## config.mk

```make
export PLATFORM = asap7
export DESIGN_NAME = quo_bin2bcd_flat
export DESIGN_NICKNAME = d
export VERILOG_FILES = /design/src/rtl/quo_bin2bcd_if.sv /design/src/rtl/quo_bin2bcd.sv /design/src/flat_wrapper.sv
export SDC_FILE = /design/constraint.sdc
export NUM_CORES = 1
export LEC_CHECK = 0
export BUFFER_PORTS_ARGS = -buffer_cell BUFx4_ASAP7_75t_R
export CORE_AREA = 1 1 14.6 14.8
export CORNER = TC
export DETAILED_ROUTE_END_ITERATION = 10
export DIE_AREA = 0 0 15.6 15.8
export GPL_TIMING_DRIVEN = 0
export SLEW_MARGIN = 20
export SYNTH_ARGS = -nofsm -noshare
export SYNTH_HDL_FRONTEND = slang
export SYNTH_SLANG_ARGS = --single-unit
```

## constraint.sdc

```tcl
# times in ps, capacitances in fF
create_clock -name clk -period 265 [get_ports clk]
set_input_delay 26.5 -clock clk [delete_from_list [all_inputs] [get_ports clk]]
set_output_delay 26.5 -clock clk [all_outputs]
set_load 2 [all_outputs]
```

## src/rtl/quo_bin2bcd_if.sv

```systemverilog
// Handshake and data bundle between a binary source (typically a divider)
// and the quotient/remainder BCD converter.
interface quo_bin2bcd_if #(
    parameter int W = 8,
    parameter int D = 3
);
    logic           start;
    logic [W-1:0]   quo;
    logic [W-1:0]   rmd;
    logic           ready;
    logic           done_tick;
    logic [4*D-1:0] quo_bcd;
    logic [4*D-1:0] rmd_bcd;

    modport master (
        output start, quo, rmd,
        input  ready, done_tick, quo_bcd, rmd_bcd
    );

    modport slave (
        input  start, quo, rmd,
        output ready, done_tick, quo_bcd, rmd_bcd
    );
endinterface

```

## src/rtl/quo_bin2bcd.sv

```systemverilog
// Dual-channel double-dabble converter: turns a W-bit quotient and remainder
// into packed BCD in exactly W shift cycles, then pulses done_tick once.
module quo_bin2bcd #(
    parameter int W = 8,
    parameter int D = 3
) (
    input  logic          clk,
    input  logic          reset,
    quo_bin2bcd_if.slave  bus
);
    localparam int CW = $clog2(W + 1);
    localparam int BW = 4 * D;

    typedef enum logic [1:0] {
        IDLE = 2'd0,
        OP   = 2'd1,
        DONE = 2'd2
    } state_t;

    state_t          r_state;
    state_t          w_stateNext;
    logic            w_ready;
    logic            w_done;
    logic            w_lastStep;

    logic [W-1:0]    r_quoBin;
    logic [W-1:0]    r_rmdBin;
    logic [BW-1:0]   r_quoWork;
    logic [BW-1:0]   r_rmdWork;
    logic [CW-1:0]   r_cnt;
    logic [BW-1:0]   r_quoBcd;
    logic [BW-1:0]   r_rmdBcd;

    logic [BW-1:0]   w_quoAdj;
    logic [BW-1:0]   w_rmdAdj;
    logic [BW+W-1:0] w_quoShift;
    logic [BW+W-1:0] w_rmdShift;

    // Each digit is adjusted on its own; no carry ever crosses into the next digit.
    function automatic logic [BW-1:0] dabbleAdjust(input logic [BW-1:0] v);
        logic [BW-1:0] res;
        res = v;
        for (int k = 0; k < D; k++) begin
            if (v[4*k +: 4] > 4'd4) begin
                res[4*k +: 4] = v[4*k +: 4] + 4'd3;
            end
        end
        return res;
    endfunction

    assign w_quoAdj   = dabbleAdjust(r_quoWork);
    assign w_rmdAdj   = dabbleAdjust(r_rmdWork);
    assign w_quoShift = {w_quoAdj, r_quoBin} << 1;
    assign w_rmdShift = {w_rmdAdj, r_rmdBin} << 1;

    // A counter of 0 while in OP is unreachable, but treating it as the last
    // step guarantees the block can never wrap and spin in OP.
    assign w_lastStep = (r_cnt <= CW'(1));

    always_ff @(posedge clk or negedge reset) begin
        if (!reset) begin
            r_state <= IDLE;
        end else begin
            r_state <= w_stateNext;
        end
    end

    always_comb begin
        w_stateNext = IDLE;
        w_ready     = 1'b0;
        w_done      = 1'b0;
        case (r_state)
            IDLE: begin
                w_ready     = 1'b1;
                w_stateNext = bus.start ? OP : IDLE;
            end
            OP: begin
                w_stateNext = w_lastStep ? DONE : OP;
            end
            DONE: begin
                w_done      = 1'b1;
                w_stateNext = IDLE;
            end
            default: begin
                w_stateNext = IDLE;
            end
        endcase
    end

    always_ff @(posedge clk or negedge reset) begin
        if (!reset) begin
            r_quoBin  <= '0;
            r_rmdBin  <= '0;
            r_quoWork <= '0;
            r_rmdWork <= '0;
            r_cnt     <= '0;
            r_quoBcd  <= '0;
            r_rmdBcd  <= '0;
        end else begin
            case (r_state)
                IDLE: begin
                    if (bus.start) begin
                        r_quoBin  <= bus.quo;
                        r_rmdBin  <= bus.rmd;
                        r_quoWork <= '0;
                        r_rmdWork <= '0;
                        r_cnt     <= CW'(W);
                    end
                end
                OP: begin
                    r_quoBin  <= w_quoShift[W-1:0];
                    r_rmdBin  <= w_rmdShift[W-1:0];
                    r_quoWork <= w_quoShift[BW+W-1:W];
                    r_rmdWork <= w_rmdShift[BW+W-1:W];
                    if (r_cnt != '0) begin
                        r_cnt <= r_cnt - 1'b1;
                    end
                    if (w_lastStep) begin
                        r_quoBcd <= w_quoShift[BW+W-1:W];
                        r_rmdBcd <= w_rmdShift[BW+W-1:W];
                    end
                end
                default: begin
                end
            endcase
        end
    end

    assign bus.ready     = w_ready;
    assign bus.done_tick = w_done;
    assign bus.quo_bcd   = r_quoBcd;
    assign bus.rmd_bcd   = r_rmdBcd;
endmodule

```

## src/flat_wrapper.sv

```systemverilog
// flat-port wrapper written by rule: the top's interface ports become plain ports
module quo_bin2bcd_flat 
#(
    parameter int W = 8,
    parameter int D = 3
)
  (clk, reset, bus_start, bus_quo, bus_rmd, bus_ready, bus_done_tick, bus_quo_bcd, bus_rmd_bcd);
  quo_bin2bcd_if #(.W(W), .D(D)) bus_i ();
  input  logic clk;
  input  logic reset;
  input wire logic [$bits(bus_i.start)-1:0] bus_start;
  input wire logic [$bits(bus_i.quo)-1:0] bus_quo;
  input wire logic [$bits(bus_i.rmd)-1:0] bus_rmd;
  output wire logic [$bits(bus_i.ready)-1:0] bus_ready;
  output wire logic [$bits(bus_i.done_tick)-1:0] bus_done_tick;
  output wire logic [$bits(bus_i.quo_bcd)-1:0] bus_quo_bcd;
  output wire logic [$bits(bus_i.rmd_bcd)-1:0] bus_rmd_bcd;
  assign bus_i.start = bus_start;
  assign bus_i.quo = bus_quo;
  assign bus_i.rmd = bus_rmd;
  assign bus_ready = bus_i.ready;
  assign bus_done_tick = bus_i.done_tick;
  assign bus_quo_bcd = bus_i.quo_bcd;
  assign bus_rmd_bcd = bus_i.rmd_bcd;
  quo_bin2bcd #(.W(W), .D(D)) u_core (.clk(clk), .reset(reset), .bus(bus_i));
endmodule
```

==> key figures, run 1 <==
Status
  – Status: finished clean

Synth
  – Post-synthesis sequential area ratio: 49.0%
  – Mapped Cells: 367
  – Synth Register Bits: 70
  – Ranking of synthesized cells by area: DFFASRHQNx1 (49%), AO21x1 (8.6%), OAI22x1 (7.5%)
  – Top post-synthesis cells by count: DFFASRHQNx1 (70), AO21x1 (53), INVx1 (41)
  – Synth top area share: 49.0%
  – YS warnings: 1
  – Post-synth ARST share: 100%
  – Ys flop type: DFFASRHQNx1
  – Avg Cell Area, Syn: 0.147 um^2
  – Most common cell in the netlist: DFFASRHQNx1
  – Area leader, netlist: DFFASRHQNx1
  – Yosys cell types: 28
  – Synthesized area: 54.1 um^2

Worst setup path
  – Buf/Inv on CP: 5
  – Setup crit end: u_core.bus.rmd_bcd[1]
  – CP Capture Type: register
  – Critical Path Max Stage Delay: 60 ps
  – Cell mode on critical path: BUFx6f
  – Cell-by-cell trace of the critical path: BUFx6f > INVx3 > OR3x2 > INVx2 > BUFx6f > BUFx12f > OA21x2
  – Critical R2R Launch: u_core.r_state[1]
  – Crit. Startpoint: u_core.r_state[1]
  – R2R setup slack: 10 ps
  – R2R cell count: 7
  – CP Launch Type: register
  – CP top delay family: buffers and inverters
  – Critical path class: register to register
  – Worst path required time: 310 ps
  – Stages on the worst setup path: 7
  – Max stage delay cell, worst path: DFFASRHQNx1
  – WP data arrival: 299 ps
  – RR Endpoint: u_core.bus.rmd_bcd[1]
  – Critical path peak fanout: 16

Run
  – Max_cap viols: 0

Power
  – Cell Pwr Density: 27800 nW/um^2
  – Peak VDD IR: 6.45 mV
  – P_leak: 44.7 nW

Floorplan
  – Die X: 15.6 um
  – Initial core utilization: 29.6%
  – IO Pins: 45
  – Die ar.: 246 um^2
  – FP Rows: 50
  – Core area: 183 um^2
  – Die H: 15.8 um

Place
  – PortBufs: 43
  – Inst Count DP: 579
  – Pre-CTS WS: 3.27 ps
  – Hpwl dp: 756 um
  – GPL Wtd Cong: 0.535

CTS
  – Clk Latency, worst-skew pair: 63 ps
  – Num CTS Buffers: 9
  – Clk pin slew, worst setup/hold paths: 22 ps
  – CTS H-tree lvls: 3
  – Clock Path Buffers: 2
  – Root Buffer: BUFx4
  – Clk sinks: 70
  – TritonCTS clock tree: done

STA
  – Fin. Hold Viols: 0
  – Crit share post-route: 96.1%
  – RSZ-0062 raised after global routing: false
  – Minimum clock period: 255 ps
  – Setup tns final: 0 ps
  – Slew @ Worst Pin: 203 ps
  – Max Slew Vio Count: 0
  – Slew headroom: 36.6%
  – Final setup viols: 0
  – Final WS setup: 10.4 ps
  – Max Clock Skew: 4.33 ps
  – Fmax: 3.93 GHz

Layout
  – Syn-to-layout area delta: 23.0%
  – Fillers: 893
  – Layout Cells excl Fill: 598
  – Final nets: 513
  – Ant. Diodes: 0
  – Share of layout cells above drive strength 1: 29.1%

Routing
  – DRT Wirelength: 1.09 mm
  – Routed vias: 3804
  – Residual DRC: 0
  – Post-detailed-route count of antenna-violating nets: 0
  – Drt via density: 6.36
  – Detailed router's first-iteration violation count: 66
  – Post-DR wirelength/cell: 1.82 um
  – Drt pass-1 iters: 3

Min path
  – HP Start: bus_rmd[3]
  – Worst Hold Class: primary input to register
  – WHS Path Cells: 3

Global routing
  – Vias in the first global route: 3447
  – Total track usage: 5.61%
  – Total gr overflow: 0
  – First-pass GRT wire length: 1.76 mm
  – Largest net degree at the start of global routing: 71
## through the flow
| stage | cell area, um^2 | hold slack [ps] | util [%] | power, mW |
|---|---|---|---|---|
| detailed placement | 64.4 | 58.6 | 35.2 | 1.64 |
| finish | 66.6 | 7.24 | 36.4 | 1.85 |
| global placement | 64.4 | 57.9 | 35.2 | 1.63 |
| global route | 66.6 | 3.27 | 36.4 | 1.93 |
| CTS | 66.5 | 5.13 | 36.3 | 1.86 |
| floorplan | 57.1 | 5.34 | - | 1.42 |
## final cells by class
cell class / instances / area, um^2 / area share (%)
tap: 100 / 2.92 / 4.38
multi-input combinational: 227 / 23.2 / 34.9
clock buffer: 15 / 1.76 / 2.65
timing repair buffer: 48 / 4.77 / 7.16
inverter: 44 / 1.98 / 2.98
tie: 70 / 3.06 / 4.60
sequential: 70 / 26.5 / 39.9
buffer: 24 / 2.32 / 3.48
## cells in the final DEF (no fill, tap or decap), types with 2 or more instances in the layout
cell	count
NOR2x1	18
INVx1	41
AND2x2	13
AOI21x1	11
OR4x1	3
OA21x2	24
BUFx4	52
OA211x2	10
XNOR2x2	4
NAND2x1	30
DFFASRHQNx1	70
INVx2	2
BUFx2	17
OAI22x1	28
TIEHIx1	70
OAI21x1	6
AO32x1	6
OR3x1	10
BUFx3	9
OR2x2	3
AND3x1	5
BUFx6f	3
AO21x1	53
BUFx8	4
## worst register-to-register path, stage by stage (launching register included)
cell and delay (ps):
DFFASRHQNx1 60, BUFx6f 28, INVx3 17, OR3x2 42, INVx2 17, BUFx6f 27
BUFx12f 23, OA21x2 23
## worst min-delay path by stage
| stage | slack [ps] | end |
|---|---|---|
| detailed placement | 59 | u_core.bus.quo_bcd[11] |
| finish | 7 | u_core.r_rmdBin[3] |
| CTS | 5 | u_core.r_rmdBin[3] |
| global route | 3 | u_core.r_rmdBin[3] |
| floorplan | 5 | u_core.bus.quo_bcd[0] |
| global placement | 58 | u_core.bus.quo_bcd[9] |
## registers in the layout, indices dropped and copies added (netlist names)
register            flops
u_core.r_state          2
u_core.r_quoWork       12
u_core.r_rmdBin         8
u_core.r_cnt            4
u_core.r_rmdWork       12
u_core.r_quoBin         8
u_core.bus.rmd_bcd     12
u_core.bus.quo_bcd     12
## per-layer routing
metal	global-route usage [%]	part of all wire [%]	wire length, um	vias to the layer above
M1	-	-	-	1430
M7	0	0	0	-
M6	0	0	0	0
M2	13.1	41	445	2172
M4	2.15	7.8	85	25
M5	1.31	2.0	22	0
M3	10.9	49	534	177
## kinds of logic (layout without fill, tap and decap cells)
group,Yosys count,in the layout,share of synthesized area (%)
compound gates,138,138,27.7
xor+xnor,4,4,1.19
buf+inv,69,131,7.95
flops,70,70,49.0
other cells,1,70,0.0808
simple gates,85,85,14.0
## what timing repair did
action | CTS | global route
resized for setup | 1 | 1
setup buffers | 1 | 0
endpoints found under the hold margin | 18 | 4
pin swaps | 0 | 0
endpoints found under the setup margin | 2 | 2
hold buffers | 3 | 1
## power breakdown
part           internal, mW  switching, mW  leakage [nW]
Combinational         0.504          0.510          31.0
Sequential            0.482          0.134          11.5
Clock                 0.118          0.103          2.17
Total                  1.10          0.747          44.7
(Power assumes the default switching activity.)
==> inputs of run 2 (changes only) <==
==> constraint.sdc (replaced) <==
# times in ps, capacitances in fF
create_clock -name clk -period 279 [get_ports clk]
set_input_delay 27.9 -clock clk [delete_from_list [all_inputs] [get_ports clk]]
set_output_delay 27.9 -clock clk [all_outputs]
set_load 2 [all_outputs]
==> run 2 against run 1 <==
Net effect: critical path type is now register to output pin; global-route usage is essentially flat; total power fell by 5.1%; highest routed layer unchanged; clock skew fell by 0.15 ps; the run now ends with hold timing unresolved; largest cell class unchanged.
==> key figures, run 2 (synthesis gave the netlist of run 1 again) <==
Worst setup path
  – Worst path required time: 251 ps
  – Max stage delay cell, worst path: DFFASRHQNx1
  – Critical Path Max Stage Delay: 78 ps
  – Cell-by-cell trace of the critical path: BUFx2 > AND2x2 > BUFx4
  – CP Capture Type: output pin
  – R2R cell count: 7
  – Critical R2R Launch: u_core.r_state[1]
  – Setup crit end: bus_ready
  – R2R setup slack: 25 ps
  – Critical path peak fanout: 10
  – Crit. Startpoint: u_core.r_state[0]
  – WP data arrival: 238 ps
  – CP Launch Type: register
  – Critical path class: register to output pin
  – RR Endpoint: u_core.bus.rmd_bcd[1]

STA
  – Final setup viols: 0
  – Setup tns final: 0 ps
  – Minimum clock period: 266 ps
  – RSZ-0062 raised after global routing: false
  – Slew @ Worst Pin: 199 ps
  – Crit share post-route: 95.2%
  – Min Hold Slack: -1.79 ps
  – Max Slew Vio Count: 0
  – Fin. Hold Viols: 4
  – Slew headroom: 37.9%
  – Fmax: 3.76 GHz
  – Max Clock Skew: 4.18 ps

Power
  – Peak VDD IR: 6.15 mV
  – Cell Int Power: 1.05 mW
  – Switching Fraction: 40.4%
  – Clk pwr share: 12.0%
  – Net switching power: 0.710 mW
  – Cell Pwr Density: 26400 nW/um^2
  – Overall Power: 1.76 mW
  – Flop pwr share: 33.3%
  – Comb pwr share: 54.7%
  – P_leak: 44.4 nW

CTS
  – CTS H-tree lvls: 3
  – Post-cts sizing count: 0
  – TritonCTS clock tree: done
  – Clock Path Buffers: 2
  – Clk pin slew, worst setup/hold paths: 22 ps
  – Clk sinks: 70
  – Clk Latency, worst-skew pair: 63 ps
  – Num CTS Buffers: 9
  – Root Buffer: BUFx4

Layout
  – Ant. Diodes: 0
  – Syn-to-layout area delta: 22.8%
  – Layout Cells excl Fill: 597
  – Final nets: 512
  – Util after Layout: 36.3%
  – Highest-count cells in the layout ignoring fill and taps: DFFASRHQNx1 (70), TIEHIx1 (70), AO21x1 (53)
  – Share of layout cells above drive strength 1: 29.0%

Routing
  – Drt pass-1 iters: 3
  – Routed vias: 3798
  – Residual DRC: 0
  – Drt via density: 6.36
  – Post-DR wirelength/cell: 1.83 um
  – Post-detailed-route count of antenna-violating nets: 0
  – DRT Wirelength: 1.09 mm
  – Detailed router's first-iteration violation count: 77

Global routing
  – Total gr overflow: 0
  – First-pass GRT wire length: 1.76 mm
  – Largest net degree at the start of global routing: 71
  – Vias in the first global route: 3451
  – Total track usage: 5.62%

Floorplan
  – Die X: 15.6 um
  – FP Rows: 50
  – Die H: 15.8 um
  – Core area: 183 um^2
  – Initial core utilization: 29.6%
  – IO Pins: 45
  – Die ar.: 246 um^2

Run
  – Max_cap viols: 0

Place
  – Hpwl dp: 756 um
  – GPL Wtd Cong: 0.535
  – Inst Count DP: 579
  – PortBufs: 43

Min path
  – Worst Hold Class: primary input to asynchronous set/reset pin

Status
  – Failing checks: hold timing
  – Status: complete, but fails checks
==> run 2: changes by cell type in the layout (fill, tap and decap cells not counted), sizes merged <==
cell / before / now
BUF: 87 / 86
==> run 2: what timing repair did <==
action / in CTS / in global routing
endpoints found under the hold margin: 12 / 0
setup endpoints to repair: 2 / 1
hold buffers: 3 / 0
setup buffers: 1 / 0
==> run 2: critical path: cells and delay by family (launching register included) <==
kind	cells	cell delay (ps)
and+or+nand+nor	1	28
buffers and inverters	2	68
DFF	1	78
==> run 2: metrics by stage <==
stage	setup slack [ps]	area, um^2
floorplan	45.3	57.1
global placement	19.9	64.4
detailed placement	17.3	64.4
CTS	5.54	66.5
global route	1.90	66.4
finish	13.3	66.4
==> run 2: cell type report <==
type | count | area, um^2
Fill cell | 897 | 117
Sequential cell | 70 | 26.5
Multi-Input combinational cell | 227 | 23.2
Timing Repair Buffer | 47 | 4.69
Tie cell | 70 | 3.06
Tap cell | 100 | 2.92
Buffer | 24 | 2.25
Inverter | 44 | 1.98
Clock buffer | 15 | 1.76
==> run 2: worst min path at each step <==
stage                     slack (ps)                      to                   start  cells after the start
after detailed placement          59  u_core.bus.quo_bcd[11]  u_core.bus.quo_bcd[11]                      1
final                             -2      u_core.r_rmdBin[2]                   reset                      2
after floorplan                    7   u_core.bus.quo_bcd[0]                   reset                      0
after global routing            0.04      u_core.r_rmdBin[2]                   reset                      2
after global placement            58   u_core.bus.quo_bcd[9]   u_core.bus.quo_bcd[9]                      1
after CTS                          7      u_core.r_rmdBin[3]              bus_rmd[3]                      3
==> run 2: routing by layer <==
| metal | up-vias | routed length [um] | share of wire, % | GRT usage [%] |
|---|---|---|---|---|
| M4 | 25 | 80 | 7.3 | 2.18 |
| M3 | 165 | 534 | 49 | 10.9 |
| M6 | 0 | 0 | 0 | 0 |
| M5 | 0 | 22 | 2.0 | 1.31 |
| M2 | 2180 | 452 | 41 | 13.1 |
| M7 | - | 0 | 0 | 0 |
| M1 | 1428 | - | - | - |
==> run 2: power groups by stage <==
| stage | Combinational [mW] | Clock, mW | Sequential, mW |
|---|---|---|---|
| finish | 0.961 | 0.211 | 0.584 |
| global route | 1.01 | 0.223 | 0.594 |
| CTS | 0.972 | 0.214 | 0.585 |
| detailed placement | 0.964 | 0 | 0.594 |
| global placement | 0.956 | 0 | 0.591 |
| floorplan | 0.772 | 0 | 0.577 |
